File: config.mk
export PLATFORM = ihp-sg13g2
export DESIGN_NAME = mem_line_master
export DESIGN_NICKNAME = d
export VERILOG_FILES = /design/src/rtl/mem_line_master.sv
export SDC_FILE = /design/constraint.sdc
export NUM_CORES = 1
export LEC_CHECK = 0
export BUFFER_PORTS_ARGS = -buffer_cell sg13g2_buf_2
export CAP_MARGIN = 20
export CORE_ASPECT_RATIO = 0.6
export CORE_UTILIZATION = 50
export DETAILED_ROUTE_END_ITERATION = 10
export PLACE_DENSITY = 0.78
export SKIP_CTS_REPAIR_TIMING = 1
export SLEW_MARGIN = 10
export SYNTH_ARGS = -nofsm -noshare
export SYNTH_HDL_FRONTEND = slang
export SYNTH_SLANG_ARGS = --single-unit
File: constraint.sdc
create_clock -name clk -period 11.84 [get_ports clk]
set_clock_uncertainty 0.2 [all_clocks]
set_input_delay 1.776 -clock clk [delete_from_list [all_inputs] [get_ports clk]]
set_output_delay 1.776 -clock clk [all_outputs]
set_load 0.03 [all_outputs]
File: src/rtl/mem_line_master.sv
// Cache-line initiator for the main-memory word/burst interface.
// Fills collect a 4-word burst into a 128-bit line; writebacks stream the line out one word per ready beat.
module mem_line_master #(
    parameter int LINE_WORDS = 4,
    parameter int TIMEOUT    = 64
) (
    input  logic         clk,
    input  logic         reset,
    input  logic         line_req,
    input  logic         line_rw,
    input  logic [31:0]  line_addr,
    input  logic [127:0] line_wdata,
    output logic         line_busy,
    output logic         line_done,
    output logic         line_err,
    output logic [127:0] line_rdata,
    output logic         mem_req,
    output logic         mem_rw,
    output logic [31:0]  mem_addr,
    output logic [31:0]  mem_wdata,
    input  logic [31:0]  mem_rdata,
    input  logic         mem_ready
);

    localparam logic [1:0] S_IDLE = 2'd0;
    localparam logic [1:0] S_REQ  = 2'd1;
    localparam logic [1:0] S_XFER = 2'd2;
    localparam logic [1:0] S_DONE = 2'd3;

    localparam int              TW         = $clog2(TIMEOUT + 1);
    localparam logic [1:0]      LAST_BEAT  = 2'(LINE_WORDS - 1);
    localparam logic [TW-1:0]   TIMER_LAST = TW'(TIMEOUT - 1);

    logic [1:0]    state_q, state_d;
    logic [1:0]    beat_q, beat_d;
    logic [TW-1:0] timer_q, timer_d;
    logic [127:0]  wbuf_q, wbuf_d;
    logic [127:0]  rdata_q, rdata_d;
    logic [31:0]   addr_q, addr_d;
    logic [31:0]   wdata_q, wdata_d;
    logic          req_q, req_d;
    logic          rw_q, rw_d;
    logic          busy_q, busy_d;
    logic          done_q, done_d;
    logic          err_q, err_d;

    always_comb begin
        state_d = state_q;
        beat_d  = beat_q;
        timer_d = timer_q;
        wbuf_d  = wbuf_q;
        rdata_d = rdata_q;
        addr_d  = addr_q;
        wdata_d = wdata_q;
        req_d   = req_q;
        rw_d    = rw_q;
        busy_d  = busy_q;
        done_d  = 1'b0;
        err_d   = 1'b0;

        case (state_q)
            S_IDLE: begin
                if (line_req) begin
                    addr_d  = line_addr & 32'hFFFF_FFF0;
                    rw_d    = line_rw;
                    wbuf_d  = line_wdata;
                    wdata_d = line_wdata[31:0];
                    req_d   = 1'b1;
                    busy_d  = 1'b1;
                    beat_d  = 2'd0;
                    timer_d = '0;
                    state_d = S_REQ;
                end
            end
            S_REQ, S_XFER: begin
                if (mem_ready) begin
                    timer_d = '0;
                    req_d   = 1'b0;
                    beat_d  = beat_q + 2'd1;
                    if (!rw_q) begin
                        rdata_d[{beat_q, 5'd0} +: 32] = mem_rdata;
                    end else if (beat_q != LAST_BEAT) begin
                        // next word is presented only after the current one has been taken
                        wdata_d = wbuf_q[{beat_d, 5'd0} +: 32];
                    end
                    if (beat_q == LAST_BEAT) begin
                        state_d = S_DONE;
                        done_d  = 1'b1;
                        busy_d  = 1'b0;
                    end else begin
                        state_d = S_XFER;
                    end
                end else if (timer_q == TIMER_LAST) begin
                    state_d = S_DONE;
                    req_d   = 1'b0;
                    busy_d  = 1'b0;
                    done_d  = 1'b1;
                    err_d   = 1'b1;
                    timer_d = '0;
                end else begin
                    timer_d = timer_q + TW'(1);
                end
            end
            S_DONE: begin
                state_d = S_IDLE;
            end
            default: begin
                state_d = S_IDLE;
            end
        endcase
    end

    always_ff @(posedge clk or posedge reset) begin
        if (reset) begin
            state_q <= S_IDLE;
            beat_q  <= 2'd0;
            timer_q <= '0;
            wbuf_q  <= '0;
            rdata_q <= '0;
            addr_q  <= '0;
            wdata_q <= '0;
            req_q   <= 1'b0;
            rw_q    <= 1'b0;
            busy_q  <= 1'b0;
            done_q  <= 1'b0;
            err_q   <= 1'b0;
        end else begin
            state_q <= state_d;
            beat_q  <= beat_d;
            timer_q <= timer_d;
            wbuf_q  <= wbuf_d;
            rdata_q <= rdata_d;
            addr_q  <= addr_d;
            wdata_q <= wdata_d;
            req_q   <= req_d;
            rw_q    <= rw_d;
            busy_q  <= busy_d;
            done_q  <= done_d;
            err_q   <= err_d;
        end
    end

    assign line_busy  = busy_q;
    assign line_done  = done_q;
    assign line_err   = err_q;
    assign line_rdata = rdata_q;
    assign mem_req    = req_q;
    assign mem_rw     = rw_q;
    assign mem_addr   = addr_q;
    assign mem_wdata  = wdata_q;

endmodule

# ---- Word level (Yosys, flattened, before mapping)
# Index checks and enable logic that the tools add are counted.
dict set report word_totals {
  register_bits 332
  in_bits 197
}
dict set report op_classes {
  n_addsub 3
  n_eq_ne 12
  shift 3
  n_mux 31
  n_bitwise 1
  reduce_logical 11
}
# cell count
set op_table {}
lappend op_table {{$bwmux W128} 1}
lappend op_table {{$mux W32} 4}
lappend op_table {{$shift A32 B9 Y128 const A} 1}
lappend op_table {{$shiftx A128 B8 Y32} 1}
lappend op_table {{$shiftx A32 B9 Y128} 1}
lappend op_table {{$pmux W32 S2} 1}
lappend op_table {{$mux W7} 3}
lappend op_table {{$pmux W7 S2} 1}
lappend op_table {{$mux W1} 12}
lappend op_table {{$mux W2} 5}
lappend op_table {{$ne A2 B2 Y1 const B} 5}
lappend op_table {{$neg A7 Y9} 1}
lappend op_table {{$reduce_and A3 Y1} 3}
lappend op_table {{$add A7 B1 Y7 const B} 1}
lappend op_table {{$eq A7 B6 Y1 const B} 1}
lappend op_table {{$eq A2 B2 Y1 const B} 3}
lappend op_table {{$ne A3 B3 Y1 const B} 2}
lappend op_table {{$pmux W2 S3} 1}
lappend op_table {{$reduce_and A2 Y1} 3}
lappend op_table {{$reduce_and A5 Y1} 1}
lappend op_table {{$pmux W1 S2} 2}
lappend op_table {{$pmux W2 S2} 1}
lappend op_table {{$reduce_and A4 Y1} 1}
lappend op_table {{$add A2 B1 Y2 const B} 1}
lappend op_table {{other kinds (5)} 5}

# ---- Depth between registers and ports, before layout
# Gate-level depths: netlist (run 1).
dict set report logic_depth {
  word_depth 6
  ltp_mapped 9
}

# ---- Worst setup path after synthesis (run 1)
# No wires, ideal clock.
dict set report synth_timing {
  path_type {input-to-reg}
  startpoint {in mem_ready}
  endpoint {reg wdata_q[0], in the netlist mem_wdata[0]}
  setup_time_ns 0.122
  t_arrival_ns 2.497
  required_time_ns 11.518
  slack_ns 9.021
  cell_stages 5
  path_buffers 2
  path_cell_list {buf_1 -> a22oi_1 -> nor2_2 -> buf_2 -> mux2_1}
}
dict set report synth_via {
  elab_chain_cells 2
}
# element line
set synth_lines {}
lappend synth_lines {{start, declared} 22} ;# input logic mem_ready
lappend synth_lines {{$ne A2 B2 Y1 (no source line)} --}
lappend synth_lines {{$reduce_and A5 Y1 (no source line)} --}
lappend synth_lines {{end signal, assigned} 134} ;# wdata_q <= wdata_d;
lappend synth_lines {{end, declared} 40} ;# logic [31:0] wdata_q, wdata_d;
# Every way passes these cells.
# A chain may end at the register's enable or synchronous reset.

==> metrics.md, run 1 <==
| Metric | Value |
|---|---|
| DR iter-0 viols | `304` |
| Std-Cell Rows | `45` |
| GRT Overall Usage | `between 9 and 10%` |
| Pwr/cell area | `about 160 mW/mm^2` |
| Outcome | `finished, final reports clean` |
| CTS tree | `built` |
| I/O Pins | `394` |
| DP Worst Slack | `between 7000 and 8000 ps` |
| Final hold slack | `a little over 90 ps` |
| Post-Synthesis Cell Area | `~0.025 sq mm` |
| Post-DRT Antenna Nets | `0` |
| Number of remaining DRC errors | `0` |
| Pin count of the biggest net entering global routing | `9` |
| Post-Syn Instances | `roughly 840` |
| RSZ-0062 raised after global routing | `no` |
| Max Clock Freq | `around 280 MHz` |
| Post-synth top cells | `mux2_1, dfrbpq_1, buf_1, mux4_1, buf_2` |
| Setup violators final | `0` |
| Die X | `approximately 320 um` |
| NumNets Final | `about 1500` |
| Ys Warns | `1` |
| Non-filler cells, final | `roughly 1300` |
| Sequential power share | `slightly below 50%` |
| Lkg Pwr | `1380 nW` |
| FILL cells | `about 2200` |
| CP Capture Type | `async pin` |
| Ys flop type | `dfrbpq_1` |
| Kind of critical path | `primary input to async pin` |
| Cells after DPL | `about 1300` |
| Vias in the first global route | `around 9500` |
| Worst slew pin tran | `about 420 ps` |
| Final Hold Viols | `0` |
| #FFs+latches synth | `approximately 330` |
| CTS Buffer Depth | `3` |
| Worst setup margin | `8240 ps` |
| Max-fanout violation count | `0` |
| Top-count cell post-synth | `mux2_1` |
| Slew margin rel. | `approximately 83%` |
| Final instance area | `roughly 0.031 sq mm` |
| Maximum VDD drop | `~0.0015 V` |
| TAP cells | `0` |
| Root buf cell | `buf_16` |
| Via density | `between 6 and 7` |
| CP Launch Type | `primary input` |
| Max Slew Vio Count | `0` |
| Required time worst endpoint | `roughly 12000 ps` |
| Layout area overhead | `25.4%` |
| Yosys cell types | `29` |
| Initial core utilization | `around half` |
| Wirelength per Cell | `between 30 and 40 um` |
| Antenna violations before repair | `0` |
| Detailed Route WL | `a little over 50000 um` |
| Core box area | `slightly below 0.05 sq mm` |
| Setup_tns | `0 ps` |
| Switching share of power | `roughly 25%` |
| Area contributors post-synth | `dfrbpq_1, mux2_1, mux4_1` |
| Biggest area consumer among synthesized cells | `dfrbpq_1` |
| Area share of the leading cell type in the synthesized netlist | `approximately two thirds` |
| Sequential element share of the synthesized area | `64.9%` |
| Final RePlAce weighted congestion | `about 0.57` |
| Drt pass-1 iters | `4` |
| Syn Area/Cell | `about 30 sq um` |
| Port-buffer cells | `385` |
| Via count | `8445` |
| Worst Hold Class | `flop to flop` |
| Placed Area | `between 0.02 and 0.03 sq mm` |
| Clock Sinks | `332` |
| Global-route wire length before repair | `between 70000 and 80000 um` |
| Proportion of layout cells with a drive suffix above 1 | `about a third` |
| Total power draw | `4.97 mW` |
| Hpwl dp | `around 41000 um` |
| Ant diodes | `0` |
| Grt total ovfl | `0` |
| Min Tclk post-route | `approximately 3600 ps` |
| Internal | `approximately 3.7 mW` |
| CTS buffer count | `51` |
| Worst-path fanout max | `8` |
| Switch Pwr | `between 1 and 1.5 mW` |
| Max_cap viols | `0` |
| Die Span Y | `around 210 um` |
| Tcrit/Tclk final | `a little under a third` |
| H-tree depth | `3` |
| Combinational power share | `around 29%` |
| Clock power share | `roughly a fifth` |
| Reg clk slew, reported paths | `around 20 ps` |
| Critical Path AT | `3500 ps` |
| Worst-skew pair later-pin latency | `~270 ps` |
| Die area | `around 0.068 sq mm` |
| Util after Layout | `~64%` |
power groups by stage:
stage          logic, mW  clock network, mW  registers (mW)
6_report            1.46               1.04            2.47
5_1_grt             1.55               1.08            2.52
4_1_cts             1.48               1.04            2.48
3_5_place_dp        1.47                  0            2.48
3_3_place_gp        1.45                  0            2.47
2_1_floorplan      0.790                  0            2.73
kinds of logic (layout without fill, tap and decap cells):
family,Yosys count,in the layout,synth area share (%)
AOI/OAI and AO/OA,22,22,0.919
xor gates and xnor gates,3,3,0.174
buffers and inverters,64,563,2.42
DFF,332,332,64.9
muxes,381,381,30.1
other,1,4,0.0290
and+or+nand+nor,38,38,1.40
area by class of cell:
cell class,count,area [sq um],area share [%]
sequential,332,16300,51.8
multi-input combinational,444,8180,26.0
timing repair buffer,499,4320,13.8
clock buffer,57,2590,8.23
inverter,6,32.7,0.104
tie,4,29.0,0.0924
clock inverter,1,10.9,0.0346
routing by layer:
metal / track usage (%) / wire length [um] / vias up
Metal5: 0 / 7 / -
Metal4: 0.00644 / 287 / 2
Metal3: 15.3 / 22000 / 46
Metal2: 24.2 / 29000 / 4031
Metal1: - / - / 4366
final timing paths:
kind,startpoint,to,slack [ps],depth (start not counted)
worst max register to register,beat_q[0],mem_wdata[22],9200,7
max in group clk,mem_ready,line_rdata[87],8580,6
worst min register to register,timer_q[6],timer_q[6],90,2
worst max-delay path,reset,wbuf_q[77],8240,9
worst min-delay path,timer_q[6],timer_q[6],90,2
min in group asynchronous,reset,mem_wdata[25],1600,2
state kept, by name, indices dropped and copies added (netlist names):
register	count
line_rdata	128
wbuf_q	128
mem_wdata	32
mem_addr	28
timer_q	7
beat_q	2
state_q	2
line_busy	1
line_done	1
line_err	1
mem_req	1
mem_rw	1
worst max-delay path, cell delays in order:
cell,delay [ps]
buf_2,60
inv_1,110
buf_1,220
buf_1,210
buf_1,210
buf_1,200
buf_1,230
buf_1,250
buf_1,230
placed cells by master, fill, tap and decap left out:
| master | netlist | routed |
|---|---|---|
| a21o_1 | 6 | 6 |
| a21oi_1 | 3 | 3 |
| a221oi_1 | 1 | 1 |
| a22oi_1 | 2 | 2 |
| and2_1 | 1 | 1 |
| and4_1 | 2 | 2 |
| buf_1 | 34 | 114 |
| buf_16 | 0 | 57 |
| buf_2 | 14 | 385 |
| dfrbpq_1 | 332 | 332 |
| inv_1 | 6 | 6 |
| inv_4 | 0 | 1 |
| mux2_1 | 349 | 349 |
| mux4_1 | 32 | 32 |
| nand2_1 | 10 | 10 |
| nand2b_1 | 2 | 2 |
| nand3_1 | 2 | 2 |
| nand3b_1 | 1 | 1 |
| nand4_1 | 2 | 2 |
| nor2_1 | 7 | 7 |
| nor2_2 | 3 | 3 |
| nor3_1 | 5 | 5 |
| nor3_2 | 1 | 1 |
| nor4_1 | 1 | 1 |
| o21ai_1 | 10 | 10 |
| or3_1 | 1 | 1 |
| tielo | 1 | 4 |
| xnor2_1 | 2 | 2 |
| xor2_1 | 1 | 1 |
(Power assumes the default switching activity.)
==> run 2, diff against run 1 <==
==> constraint.sdc (replaced) <==
create_clock -name clk -period 3.65 [get_ports clk]
set_clock_uncertainty 0.2 [all_clocks]
set_input_delay 0.5475 -clock clk [delete_from_list [all_inputs] [get_ports clk]]
set_output_delay 0.5475 -clock clk [all_outputs]
set_load 0.03 [all_outputs]
==> run 2 against run 1 <==
  * Total power rose to 3.2 times the previous value
  * Clock power rose to 3.2 times the previous value
  * Sequential power rose to 3.2 times the previous value
  * Cell area rose by 0.27%
  * Non-clock buffer count rose by 6
  * First-iteration DRC count fell by 4.3%
==> metrics.md, run 2 (synthesized netlist as in run 1, its figures left out) <==
| Metric | Value |
|---|---|
| Outcome | `finished, final reports clean` |
| Initial core utilization | `51.1% (unchanged)` |
| Number of remaining DRC errors | `0 (unchanged)` |
| Die Span Y | `208 um (unchanged)` |
| Global-route wire length before repair | `74500 um (-0.58%)` |
| Maximum VDD drop | `0.00390 V (+160%)` |
| Reg clk slew, reported paths | `20 ps (about the same)` |
| Kind of critical path | `flop to flop` |
| Port-buffer cells | `385 (unchanged)` |
| DR iter-0 viols | `291 (-4.3%)` |
| Via density | `6.21 (-1.2%)` |
| Detailed Route WL | `51400 um (+0.19%)` |
| I/O Pins | `394 (unchanged)` |
| Std-Cell Rows | `45 (unchanged)` |
| Worst Hold Class | `flop to flop` |
| Lkg Pwr | `1380 nW (about the same)` |
| Reg2Reg Depth | `6 (-1)` |
| H-tree depth | `3 (unchanged)` |
| Worst-path fanout max | `8 (unchanged)` |
| Antenna violations before repair | `0 (unchanged)` |
| Final Hold Viols | `0 (unchanged)` |
| Vias in the first global route | `9585 (+0.61%)` |
| CTS tree | `built` |
| RSZ-0062 raised after global routing | `no` |
| Drt pass-1 iters | `4 (unchanged)` |
| Tcrit/Tclk final | `between 60% and 70%` |
| Crit-path cells | `xor2_1 > nand3b_1 > nor3_2 > buf_2 > buf_1 > mux2_1` |
| Grt total ovfl | `0 (unchanged)` |
| Required time worst endpoint | `3600 ps (-8140 ps)` |
| Max Clock Freq | `~450 MHz` |
| CTS buffer count | `51 (unchanged)` |
| Max-fanout violation count | `0 (unchanged)` |
| Util after Layout | `64.2% (+0.17 points)` |
| Slowest CP cell | `nor3_2` |
| DP Worst Slack | `1390 ps (-6550 ps)` |
| Die X | `324 um (unchanged)` |
| Max_cap viols | `0 (unchanged)` |
| TAP cells | `0 (unchanged)` |
| Proportion of layout cells with a drive suffix above 1 | `33.8% (+0.52 points)` |
| GRT Overall Usage | `9.60% (-0.047 points)` |
| Hold Path Stages | `2 (unchanged)` |
| NumNets Final | `1541 (+0.39%)` |
| Worst-skew pair later-pin latency | `270 ps (about the same)` |
| CTS Buffer Depth | `3 (unchanged)` |
| Hpwl dp | `40500 um (about the same)` |
| Core box area | `0.0491 sq mm (unchanged)` |
| Commonest non-fill, non-tap cells in the layout | `buf_2, mux2_1, dfrbpq_1` |
| Root buf cell | `buf_16` |
| CP Capture Type | `flop` |
| Clock Sinks | `332 (unchanged)` |
| Via count | `8379 (-0.78%)` |
| Min Tclk post-route | `2230 ps` |
| Worst setup margin | `1420 ps (-6820 ps)` |
| Die area | `0.0675 sq mm (unchanged)` |
| Final RePlAce weighted congestion | `0.556 (-2.1%)` |
| Max incr delay on CP | `350 ps (+100 ps)` |
| Ant diodes | `0 (unchanged)` |
| Pin count of the biggest net entering global routing | `9 (unchanged)` |
| Pwr/cell area | `512 mW/mm^2 (+220%)` |
| CP Launch Type | `flop` |
| Multi-input gate area | `0.00818 sq mm (unchanged)` |
| Commonest non-fill, non-tap cell in the layout | `buf_2` |
| Post-DRT Antenna Nets | `0 (unchanged)` |
| Slew margin rel. | `82.6% (-0.88 points)` |
| Setup violators final | `0 (unchanged)` |
| Wirelength per Cell | `38.1 um (-0.26%)` |
| Worst slew pin tran | `437 ps (+22.2 ps)` |
| Setup_tns | `0 ps (unchanged)` |
| Max Slew Vio Count | `0 (unchanged)` |
| Layout area overhead | `25.7%` |
| Critical Path AT | `2180 ps (-1320 ps)` |
| Register area | `0.0163 sq mm (unchanged)` |
| FILL cells | `2140 (-0.70%)` |
==> run 2: cell types whose count changed in the layout (fill, tap and decap cells not counted) <==
cell   before  now
buf_2     385  391
buf_1     114  112
buf_4       0    1
buf_8       0    1
inv_1       6    5
inv_4       1    2
==> run 2: path summary, 6_finish.rpt <==
| path | slack [ps] | startpoint | endpoint |
|---|---|---|---|
| setup / recovery | 1420 | state_q[1] | line_rdata[72] |
| hold / removal | 100 | mem_req | mem_req |
| setup reg to reg | 1420 | state_q[1] | line_rdata[72] |
| hold reg to reg | 100 | mem_req | mem_req |
| max in group asynchronous | 1970 | reset | line_rdata[28] |
| min in group asynchronous | 350 | reset | mem_wdata[8] |
==> run 2: worst max-delay path, delay by kind of cell (launching register included) <==
| kind | cells | cell delay (ps) |
|---|---|---|
| flip-flops | 1 | 250 |
| AND/OR/NAND/NOR | 2 | 650 |
| buffers and inverters | 2 | 500 |
| multiplexers | 1 | 220 |
| XOR/XNOR | 1 | 290 |
==> run 2: through the flow <==
stage	instances	hold WS [ps]	power, mW	instance area [sq um]
2_1_floorplan	844	65.3	11.3	25100
3_3_place_gp	1291	94.3	12.7	28900
3_5_place_dp	1291	95.8	12.8	28900
4_1_cts	1349	104	16.2	31500
5_1_grt	1349	123	16.7	31500
6_report	1349	105	16.1	31500
==> run 2: layer usage <==
| metal | routed length, um | track usage, % | part of all wire, % |
|---|---|---|---|
| Metal2 | 28200 | 22.9 | 55 |
| Metal3 | 22700 | 16.0 | 44 |
| Metal4 | 481 | 0.109 | 0.94 |
| Metal5 | 1 | 0 | 0.0019 |
==> run 2: final cells by class <==
cell class                      count  share of cell area (%)
Sequential cell                   332                    51.6
Multi-Input combinational cell    444                    26.0
Timing Repair Buffer              505                    14.0
Clock buffer                       57                    8.21
Inverter                            6                   0.121
Tie cell                            4                  0.0922
Clock inverter                      1                  0.0346
==> run 2: report_power, final <==
part           switching, mW  total, mW  internal [mW]
Sequential             0.635       8.00           7.37
Combinational           2.28       4.77           2.48
Clock                   1.08       3.35           2.27
Total                   4.00       16.1           12.1
